## src/rtl/ntt_pkg.sv

```systemverilog
// Shared constants and types for the q = 3329 modular arithmetic datapath.
// Exports Q, MU (Barrett constant, k = 32), COEF_W, coef_t and prod_t.
package ntt_pkg;

  localparam int COEF_W = 12;

  localparam logic [11:0] Q  = 12'd3329;
  localparam logic [31:0] MU = 32'h0013AFB7;

  typedef logic [COEF_W-1:0] coef_t;
  typedef logic [31:0]       prod_t;

endpackage

```

## src/rtl/mod_mul_pipe_if.sv

```systemverilog
// Valid/ready stream bundle for mod_mul_pipe: operand pair + tag in,
// residue + tag out. master = producer/consumer side, slave = the multiplier.
interface mod_mul_pipe_if #(
  parameter int TAG_W = 8
);
  import ntt_pkg::*;

  logic             in_valid;
  logic             in_ready;
  coef_t            in_a;
  coef_t            in_b;
  logic [TAG_W-1:0] in_tag;
  logic             out_valid;
  logic             out_ready;
  coef_t            out_res;
  logic [TAG_W-1:0] out_tag;

  modport master (
    output in_valid, in_a, in_b, in_tag, out_ready,
    input  in_ready, out_valid, out_res, out_tag
  );

  modport slave (
    input  in_valid, in_a, in_b, in_tag, out_ready,
    output in_ready, out_valid, out_res, out_tag
  );

endinterface

```

## src/rtl/barrett_qest.sv

```systemverilog
// Combinational Barrett quotient estimate: qe = (c * MU) >> 32.
// Ports: c (prod_t) in, qe (prod_t) out.
module barrett_qest
  import ntt_pkg::*;
(
  input  prod_t c,
  output prod_t qe
);

  assign qe = 32'(({32'd0, c} * {32'd0, MU}) >> 32);

endmodule

```

## src/rtl/mod_mul_pipe.sv

```systemverilog
// 3-stage pipelined (a*b) mod 3329 with Barrett reduction and tag passthrough.
// Ports: clk, rst_n, bus (mod_mul_pipe_if.slave); range_err if MODMUL_RANGE_CHECK_EN.
module mod_mul_pipe
  import ntt_pkg::*;
#(
  parameter int TAG_W = 8
) (
  input  logic clk,
  input  logic rst_n,
`ifdef MODMUL_RANGE_CHECK_EN
  output logic range_err,
`endif
  mod_mul_pipe_if.slave bus
);

  logic             en;
  logic             v1_q, v1_d, v2_q, v2_d, v3_q, v3_d;
  prod_t            c1_q, c1_d, c2_q, c2_d;
  prod_t            qe2_q, qe2_d, qe;
  logic [TAG_W-1:0] tag1_q, tag1_d, tag2_q, tag2_d;
  logic [TAG_W-1:0] tag3_q, tag3_d;
  coef_t            res3_q, res3_d;
  logic [12:0]      t;

  barrett_qest u_qest (
    .c  (c1_q),
    .qe (qe)
  );

  // Quotient error is at most 1, so one subtract lands in [0, Q-1].
  always_comb begin
    t = 13'(c2_q - qe2_q * 32'(Q));
  end

  always_comb begin
    en     = !v3_q || bus.out_ready;
    v1_d   = v1_q;
    v2_d   = v2_q;
    v3_d   = v3_q;
    c1_d   = c1_q;
    c2_d   = c2_q;
    qe2_d  = qe2_q;
    tag1_d = tag1_q;
    tag2_d = tag2_q;
    tag3_d = tag3_q;
    res3_d = res3_q;
    if (en) begin
      v1_d = bus.in_valid;
      v2_d = v1_q;
      v3_d = v2_q;
      if (bus.in_valid) begin
        c1_d   = prod_t'(bus.in_a) * prod_t'(bus.in_b);
        tag1_d = bus.in_tag;
      end
      if (v1_q) begin
        c2_d   = c1_q;
        qe2_d  = qe;
        tag2_d = tag1_q;
      end
      if (v2_q) begin
        res3_d = (t >= 13'(Q)) ? 12'(t - 13'(Q)) : t[11:0];
        tag3_d = tag2_q;
      end
    end
  end

  always_ff @(posedge clk or negedge rst_n) begin
    if (!rst_n) begin
      v1_q   <= 1'b0;
      v2_q   <= 1'b0;
      v3_q   <= 1'b0;
      c1_q   <= '0;
      c2_q   <= '0;
      qe2_q  <= '0;
      tag1_q <= '0;
      tag2_q <= '0;
      tag3_q <= '0;
      res3_q <= '0;
    end else begin
      v1_q   <= v1_d;
      v2_q   <= v2_d;
      v3_q   <= v3_d;
      c1_q   <= c1_d;
      c2_q   <= c2_d;
      qe2_q  <= qe2_d;
      tag1_q <= tag1_d;
      tag2_q <= tag2_d;
      tag3_q <= tag3_d;
      res3_q <= res3_d;
    end
  end

  assign bus.in_ready  = en;
  assign bus.out_valid = v3_q;
  assign bus.out_res   = res3_q;
  assign bus.out_tag   = tag3_q;

`ifdef MODMUL_RANGE_CHECK_EN
  logic rerr_q, rerr_d;

  always_comb begin
    rerr_d = rerr_q
           | (bus.in_valid && en
              && (bus.in_a >= Q || bus.in_b >= Q));
  end

  always_ff @(posedge clk or negedge rst_n) begin
    if (!rst_n) rerr_q <= 1'b0;
    else        rerr_q <= rerr_d;
  end

  assign range_err = rerr_q;
`endif

endmodule

```

## src/flat_wrapper.sv

```systemverilog
// flat-port wrapper written by rule: the top's interface ports become plain ports
module mod_mul_pipe_flat import ntt_pkg::*;
#(
  parameter int TAG_W = 8
)
  (clk, rst_n, bus_in_valid, bus_in_a, bus_in_b, bus_in_tag, bus_out_ready, bus_in_ready, bus_out_valid, bus_out_res, bus_out_tag);
  mod_mul_pipe_if #(.TAG_W(TAG_W)) bus_i ();
  input  logic clk;
  input  logic rst_n;
  input wire logic [$bits(bus_i.in_valid)-1:0] bus_in_valid;
  input wire logic [$bits(bus_i.in_a)-1:0] bus_in_a;
  input wire logic [$bits(bus_i.in_b)-1:0] bus_in_b;
  input wire logic [$bits(bus_i.in_tag)-1:0] bus_in_tag;
  input wire logic [$bits(bus_i.out_ready)-1:0] bus_out_ready;
  output wire logic [$bits(bus_i.in_ready)-1:0] bus_in_ready;
  output wire logic [$bits(bus_i.out_valid)-1:0] bus_out_valid;
  output wire logic [$bits(bus_i.out_res)-1:0] bus_out_res;
  output wire logic [$bits(bus_i.out_tag)-1:0] bus_out_tag;
  assign bus_i.in_valid = bus_in_valid;
  assign bus_i.in_a = bus_in_a;
  assign bus_i.in_b = bus_in_b;
  assign bus_i.in_tag = bus_in_tag;
  assign bus_i.out_ready = bus_out_ready;
  assign bus_in_ready = bus_i.in_ready;
  assign bus_out_valid = bus_i.out_valid;
  assign bus_out_res = bus_i.out_res;
  assign bus_out_tag = bus_i.out_tag;
  mod_mul_pipe #(.TAG_W(TAG_W)) u_core (.clk(clk), .rst_n(rst_n), .bus(bus_i));
endmodule
```

## config.mk

```make
export PLATFORM = ihp-sg13g2
export DESIGN_NAME = mod_mul_pipe_flat
export DESIGN_NICKNAME = d
export VERILOG_FILES = /design/src/rtl/ntt_pkg.sv /design/src/rtl/mod_mul_pipe_if.sv /design/src/rtl/barrett_qest.sv /design/src/rtl/mod_mul_pipe.sv /design/src/flat_wrapper.sv
export SDC_FILE = /design/constraint.sdc
export NUM_CORES = 1
export LEC_CHECK = 0
export BUFFER_PORTS_ARGS = -buffer_cell sg13g2_buf_4
export CAP_MARGIN = 40
export CORE_ASPECT_RATIO = 2
export CORE_MARGIN = 20
export CORE_UTILIZATION = 40
export DETAILED_ROUTE_END_ITERATION = 12
export SETUP_SLACK_MARGIN = 0.5
export SYNTH_ARGS = -nofsm -noshare
export SYNTH_HDL_FRONTEND = slang
export SYNTH_SLANG_ARGS = --single-unit
```

## constraint.sdc

```tcl
create_clock -name clk -period 3.34 [get_ports clk]
set_input_delay 0 -clock clk [delete_from_list [all_inputs] [get_ports clk]]
set_output_delay 0 -clock clk [all_outputs]
set_load 0.02 [all_outputs]
```

==> results of run 1 <==
worst max-delay path, delay by kind of cell (launching register included):
kind / cells / cell delay [ns]
compound gates: 13 / 1.79
buf+inv: 6 / 0.60
mux: 2 / 0.37
flops: 1 / 0.19
simple gates: 6 / 0.88
xor+xnor: 2 / 0.28
kinds of logic after synthesis:
family                    synth area share, %
DFF                                      8.03
buffers and inverters                    13.2
xor gates and xnor gates                 23.5
and+or+nand+nor                          29.7
muxes                                    2.34
AOI/OAI and AO/OA                        23.2
synth_stat cells (all sizes together), types with 29 or more instances:
cell | number | area [um2]
nor2b | 110 | 1020
a22oi | 119 | 1290
buf | 564 | 6440
dfrbpq | 89 | 4360
nor3 | 100 | 943
a21o | 101 | 1280
nand3b | 35 | 445
nand4 | 56 | 610
xor2 | 158 | 2290
o21ai | 564 | 5120
or3 | 31 | 394
and2 | 126 | 1140
nor4 | 29 | 337
nand3 | 123 | 1120
xnor2 | 720 | 10500
nand2b | 134 | 1220
nand2 | 624 | 4550
mux2 | 68 | 1230
a21oi | 373 | 3430
nor2 | 399 | 2920
inv | 136 | 746
a221oi | 102 | 1480
or2 | 92 | 835
repair_timing:
action,CTS,global route
hold buffers,9,0
hold endpoints to repair,11,0
pin swaps,167,174
resized for setup,124,158
cloned,0,0
setup endpoints to repair,33,33
setup buffers,209,82
state kept, by name, indices dropped and copies added, names as in the netlist:
signal                cells
u_core.c1_q              24
u_core.bus.out_res       12
u_core.v1_q               1
u_core.bus.out_valid      1
u_core.qe2_q             13
u_core.tag2_q             8
u_core.tag1_q             8
u_core.v2_q               1
u_core.c2_q              13
u_core.bus.out_tag        8
cell usage in the layout (no fill, tap or decap), types with 101 or more instances in the layout:
| master | netlist | routed |
|---|---|---|
| a21o_1 | 101 | 101 |
| nor2_1 | 393 | 370 |
| a221oi_1 | 102 | 102 |
| a22oi_1 | 119 | 119 |
| xnor2_1 | 720 | 720 |
| buf_2 | 137 | 352 |
| a21oi_1 | 364 | 316 |
| nand3_1 | 123 | 123 |
| buf_8 | 75 | 160 |
| xor2_1 | 158 | 158 |
| inv_1 | 133 | 132 |
| o21ai_1 | 564 | 564 |
| nand2b_1 | 134 | 133 |
| buf_1 | 282 | 1811 |
| and2_1 | 126 | 123 |
| buf_4 | 58 | 133 |
| nand2_1 | 617 | 585 |
worst paths after layout:
| kind | depth (start not counted) | slack [ns] | endpoint | from |
|---|---|---|---|---|
| setup / recovery | 29 | -0.89 | u_core.qe2_q[11] | u_core.c1_q[11] |
| hold / removal | 3 | 0.16 | u_core.v1_q | bus_out_ready |
| setup reg to reg | 29 | -0.89 | u_core.qe2_q[11] | u_core.c1_q[11] |
| hold reg to reg | 2 | 0.28 | u_core.bus.out_res[4] | u_core.bus.out_res[4] |
| max in group asynchronous | 6 | 1.91 | u_core.c1_q[18] | rst_n |
| min in group asynchronous | 2 | 0.38 | u_core.c1_q[14] | rst_n |
routing by layer:
layer | GRT usage (%) | part of all wire (%) | wire, um
Metal5 | 0 | 0.13 | 267
Metal4 | 11.9 | 30 | 60400
Metal3 | 11.8 | 24 | 47100
Metal2 | 39.7 | 46 | 90900
metrics by stage:
stage               cells  area, um2  hold WS, ns  worst slack [ns]  TNS, ns
floorplan            4896      54600       0.0970            -0.100   -0.202
global placement     6512      67700        0.196            -0.923   -11.38
detailed placement   6514      67700        0.196            -0.926   -11.99
CTS                  6756      70800        0.153            -0.733    -8.20
global route         6838      72300        0.151             -1.05   -17.43
finish               6838      72300        0.157            -0.887   -12.70
area by class of cell:
class / count / area (um2) / area share (%)
Inverter: 136 / 764 / 1.06
Clock inverter: 7 / 38.1 / 0.0527
Clock buffer: 17 / 771 / 1.07
Sequential cell: 89 / 4380 / 6.06
Timing Repair Buffer: 2482 / 23000 / 31.7
Multi-Input combinational cell: 4107 / 43400 / 60.0
==> summary.md, run 1 <==
| Metric | Value |
|---|---|
| Slowest-stage cell, CP | `a221oi_1` |
| YS warnings | `1` |
| Drt via density | `6.37` |
| GRT overflow | `0` |
| Max Cap Viol | `0` |
| Die Footprint | `169,000 um2` |
| Root Driver | `buf_16` |
| Io pins | `58` |
| Die Y | `561 um` |
| Post-DR wirelength/cell | `29.1 um` |
| DRT Pass-1 Iters | `6` |
| Clock sinks | `89` |
| Vias in the first global route | `between 30,000 and 40,000` |
| Antenna Nets Post-Route | `0` |
| Kind of critical path | `reg2reg` |
| Starting Density | `40.3%` |
| Post-route DRC violation count | `0` |
| P&R area growth vs syn | `33.2%` |
| Setup ws final | `-0.887 ns` |
| Final setup viols | `28` |
| GP Congestion | `0.694` |
| Worst path max stage delay | `0.29 ns` |
| Worst-margin pin slew | `a little over 0.4 ns` |
| Synth cell types | `39` |
| Core area | `135,000 um2` |
| CP endpoint kind | `flop` |
| Ratio of cells with drive above 1 in the final layout | `12.8%` |
| Status | `finished with violations` |
| RSZ-0062 raised after global routing | `true` |
| Largest net degree at the start of global routing | `17` |
| Final #Nets | `6,869` |
| Fin crit share | `127%` |
| Crit Path Max Fanout | `7` |
| WL final | `199,000 um` |
| Vias | `approximately 44,000` |
| Final Hold Vio Count | `0` |
| Most used cell, CP | `o21ai_1` |
| CTS clk-pin slew, worst paths | `0.03 ns` |
| Max-fanout violation count | `1` |
| TritonCTS Buffers | `17` |
| Buffers on Ports | `57` |
| First-pass GRT wire length | `~280,000 um` |
| Most used DFF post-synth | `dfrbpq_1` |
| Fmax | `0.237 GHz` |
| Tap cells | `0` |
| Post-synthesis sequential area ratio | `8.03%` |
| DP HPWL | `170,000 um` |
| Failing checks | `max-fanout violations, negative setup slack` |
| Die Wd | `300 um` |
| CTS tree | `built` |
| Post-Syn Nets | `4,932` |
| CTS Buffer Depth | `2` |
| Later-pin clock latency in the skew report | `0.23 ns` |
| HP Class | `in2reg` |
| Fillers | `8,246` |
| Layout Skew | `0.0218 ns` |
| Synthesized flop and latch total | `89` |
| Mean Syn Cell Area | `roughly 11 um2` |
| Fin crit period | `4.23 ns` |
| GRT Util Overall | `14.8%` |
| Number of core rows | `~140` |
| Initial antenna violation count | `0` |
| Final Core Density | `53.7%` |
| Rel. slew slack | `83.8%` |
| CP startpoint kind | `flop` |
| Final max-slew violation count | `0` |
| Arr. time, crit path | `4.32 ns` |
| Antenna diode count | `0` |
| Htree depth | `4` |
| Post-Syn Instances | `4,896` |
| Initial DRC count | `between 4,000 and 5,000` |
| Synth Cell Area | `54,300 um2` |
| WP data required | `3.44 ns` |
Power of run 1 is left out: the tool's default activity adds up to more than one toggle a clock period on the data nets, which glitch-free logic cannot reach.
==> run 2: changes to the inputs <==
==> constraint.sdc (replaced) <==
create_clock -name clk -period 4.7 [get_ports clk]
set_input_delay 0 -clock clk [delete_from_list [all_inputs] [get_ports clk]]
set_output_delay 0 -clock clk [all_outputs]
set_load 0.02 [all_outputs]
==> summary.md, run 2 (same netlist as run 1, synthesis figures left out) <==
| Metric | Value |
|---|---|
| Status | `finished with violations` |
| Failing checks | `max-fanout violations` |
| Footprint of the multi-input gates | `43,200 um2 (-0.45%)` |
| TritonCTS Buffers | `17 (unchanged)` |
| Later-pin clock latency in the skew report | `0.24 ns (about the same)` |
| Io pins | `58 (unchanged)` |
| Fmax | `0.236 GHz (-0.27%)` |
| Final setup viols | `0 (-100%)` |
| Die Footprint | `169,000 um2 (unchanged)` |
| Vias | `37,759 (-13%)` |
| GRT Util Overall | `13.1% (-1.7 points)` |
| DRT Pass-1 Iters | `9 (+3)` |
| Htree depth | `4 (unchanged)` |
| Reg-to-reg startpoint | `u_core.c1_q[9]` |
| Fillers | `8,804 (+6.8%)` |
| Most used cell, CP | `o21ai_1` |
| Tap cells | `0 (unchanged)` |
| P&R area growth vs syn | `8.71%` |
| Layout Skew | `0.0240 ns (+0.00212 ns)` |
| Drt via density | `6.97 (+9.5%)` |
| Post-DR wirelength/cell | `32.3 um (+11%)` |
| Max reg flops | `24 (unchanged)` |
| Root Driver | `buf_16` |
| RSZ-0062 raised after global routing | `true` |
| HP Class | `in2reg` |
| Fin crit share | `90.2% (-36 points)` |
| Initial DRC count | `4,004 (-14%)` |
| Kind of critical path | `reg2reg` |
| Placed Instances | `5,115 (-21%)` |
| Vias in the first global route | `31,665 (-13%)` |
| Place WS | `0.147 ns (+1.07 ns)` |
| Largest reg by FF count | `u_core.c1_q` |
| Slowest-stage cell, CP | `a221oi_1` |
| Most frequent cells in the layout | `xnor2_1 (720), buf_1 (689), nand2_1 (599)` |
| Final #Nets | `5,447 (-21%)` |
| Rel. slew slack | `73.4% (-10 points)` |
| Antenna diode count | `0 (unchanged)` |
| CP endpoint kind | `flop` |
| GP Congestion | `0.663 (-4.5%)` |
| Largest net degree at the start of global routing | `17 (unchanged)` |
| FF/Latch Area | `4390 um2 (about the same)` |
| Buffers on Ports | `57 (unchanged)` |
| Final max-slew violation count | `0 (unchanged)` |
| RR Endpoint | `u_core.qe2_q[11]` |
| WL final | `175,000 um (-12%)` |
| Arr. time, crit path | `4.33 ns (about the same)` |
| Core area | `135,000 um2 (unchanged)` |
| DP HPWL | `151,000 um (-11%)` |
| First-pass GRT wire length | `245,000 um (-12%)` |
| Setup TNS | `0 ns (+12.70 ns)` |
| Worst path max stage delay | `0.55 ns (+0.26 ns)` |
| Clock sinks | `89 (unchanged)` |
| CTS Buffer Depth | `2 (unchanged)` |
| CTS clk-pin slew, worst paths | `0.03 ns (about the same)` |
| Max Cap Viol | `0 (unchanged)` |
| GRT overflow | `0 (unchanged)` |
| Max-fanout violation count | `1 (unchanged)` |
| Starting Density | `40.3% (unchanged)` |
| CP startpoint kind | `flop` |
| Biggest regs | `u_core.c1_q x24, u_core.c2_q x13, u_core.qe2_q x13` |
| Number of core rows | `137 (unchanged)` |
| Worst-margin pin slew | `0.667 ns (+0.261 ns)` |
| WP data required | `4.79 ns (+1.35 ns)` |
| Die Wd | `300 um (unchanged)` |
| Crit Path Max Fanout | `7 (unchanged)` |
| Ratio of cells with drive above 1 in the final layout | `9.99% (-2.8 points)` |
| Post-route DRC violation count | `0 (unchanged)` |
| Final Hold Vio Count | `0 (unchanged)` |
| Antenna Nets Post-Route | `0 (unchanged)` |
| Hold wc startpoint | `bus_in_b[0]` |
| Hold Crit Depth | `4 (+1)` |
| Fin crit period | `4.24 ns (+0.0116 ns)` |
| Final cell count without fillers | `5,416 (-21%)` |
| Endpoint, Worst Hold | `u_core.c1_q[0]` |
| FF-to-FF path depth | `28 (-3.4%)` |
| Initial antenna violation count | `0 (unchanged)` |
| Setup ws final | `0.462 ns (+1.35 ns)` |
| CTS tree | `built` |
| Most common cell after layout, fill and taps aside | `xnor2_1` |
| Reg2reg setup slack | `0.46 ns (+1.35 ns)` |
| Die Y | `561 um (unchanged)` |
## run 2: cell count changes in the layout (fill, tap and decap cells not counted), moves of 12 or more
cell,previous run,this run
buf_1,1811,689
buf_2,352,201
buf_8,160,48
buf_4,133,110
a21oi_1,316,336
a21oi_2,57,37
buf_16,34,20
nand2_1,585,599
nand2_2,39,25
nor2_1,370,382
nor2_2,29,17
## run 2: stage by stage
step	instance area (um2)	hold slack [ns]	utilization, %
2_1_floorplan	54300	0.0970	-
3_3_place_gp	54500	0.196	40.5
3_5_place_dp	54500	0.197	40.5
4_1_cts	56800	0.0850	42.1
5_1_grt	59000	0.0780	43.8
6_report	59000	0.134	43.8
## run 2: worst max path at each step
stage / to / depth (start not counted) / slack [ns] / start
after floorplan: u_core.qe2_q[9] / 30 / 1.19 / u_core.c1_q[10]
after global placement: u_core.qe2_q[11] / 28 / 0.12 / u_core.c1_q[12]
after detailed placement: u_core.qe2_q[11] / 28 / 0.15 / u_core.c1_q[12]
after CTS: u_core.qe2_q[11] / 31 / 0.49 / u_core.c1_q[9]
after global routing: u_core.qe2_q[9] / 32 / 0.20 / u_core.c1_q[10]
final: u_core.qe2_q[11] / 28 / 0.46 / u_core.c1_q[9]
## run 2: layout make-up
type,count,share of cell area (%)
Timing Repair Buffer,1060,16.7
Inverter,136,1.29
Multi-Input combinational cell,4107,73.2
Sequential cell,89,7.44
Clock inverter,7,0.0646
Clock buffer,17,1.31
## run 2: critical path: cells and delay by family, from the launching register on
kind,cells,cell delay [ns]
flip-flops,1,0.20
XOR/XNOR,4,0.57
AO/OA/AOI/OAI,11,1.61
buffers and inverters,5,0.62
multiplexers,2,0.34
AND/OR/NAND/NOR,6,0.74
## run 2: what timing repair did
item / CTS / global route
setup endpoints to repair: 13 / 18
hold buffers: 9 / 0
endpoints found under the hold margin: 13 / 0
resized for setup: 77 / 211
setup buffers: 105 / 163
pin swaps: 83 / 229
## run 2: layer usage
metal	up-vias	share of wire (%)	GRT usage, %	wire, um
Metal5	-	0.097	0	170
Metal4	134	29	9.50	50300
Metal3	3215	25	11.2	44600
Metal2	16988	46	35.1	80100
Metal1	17422	-	-	-
Power of run 2 is left out for the same reason.
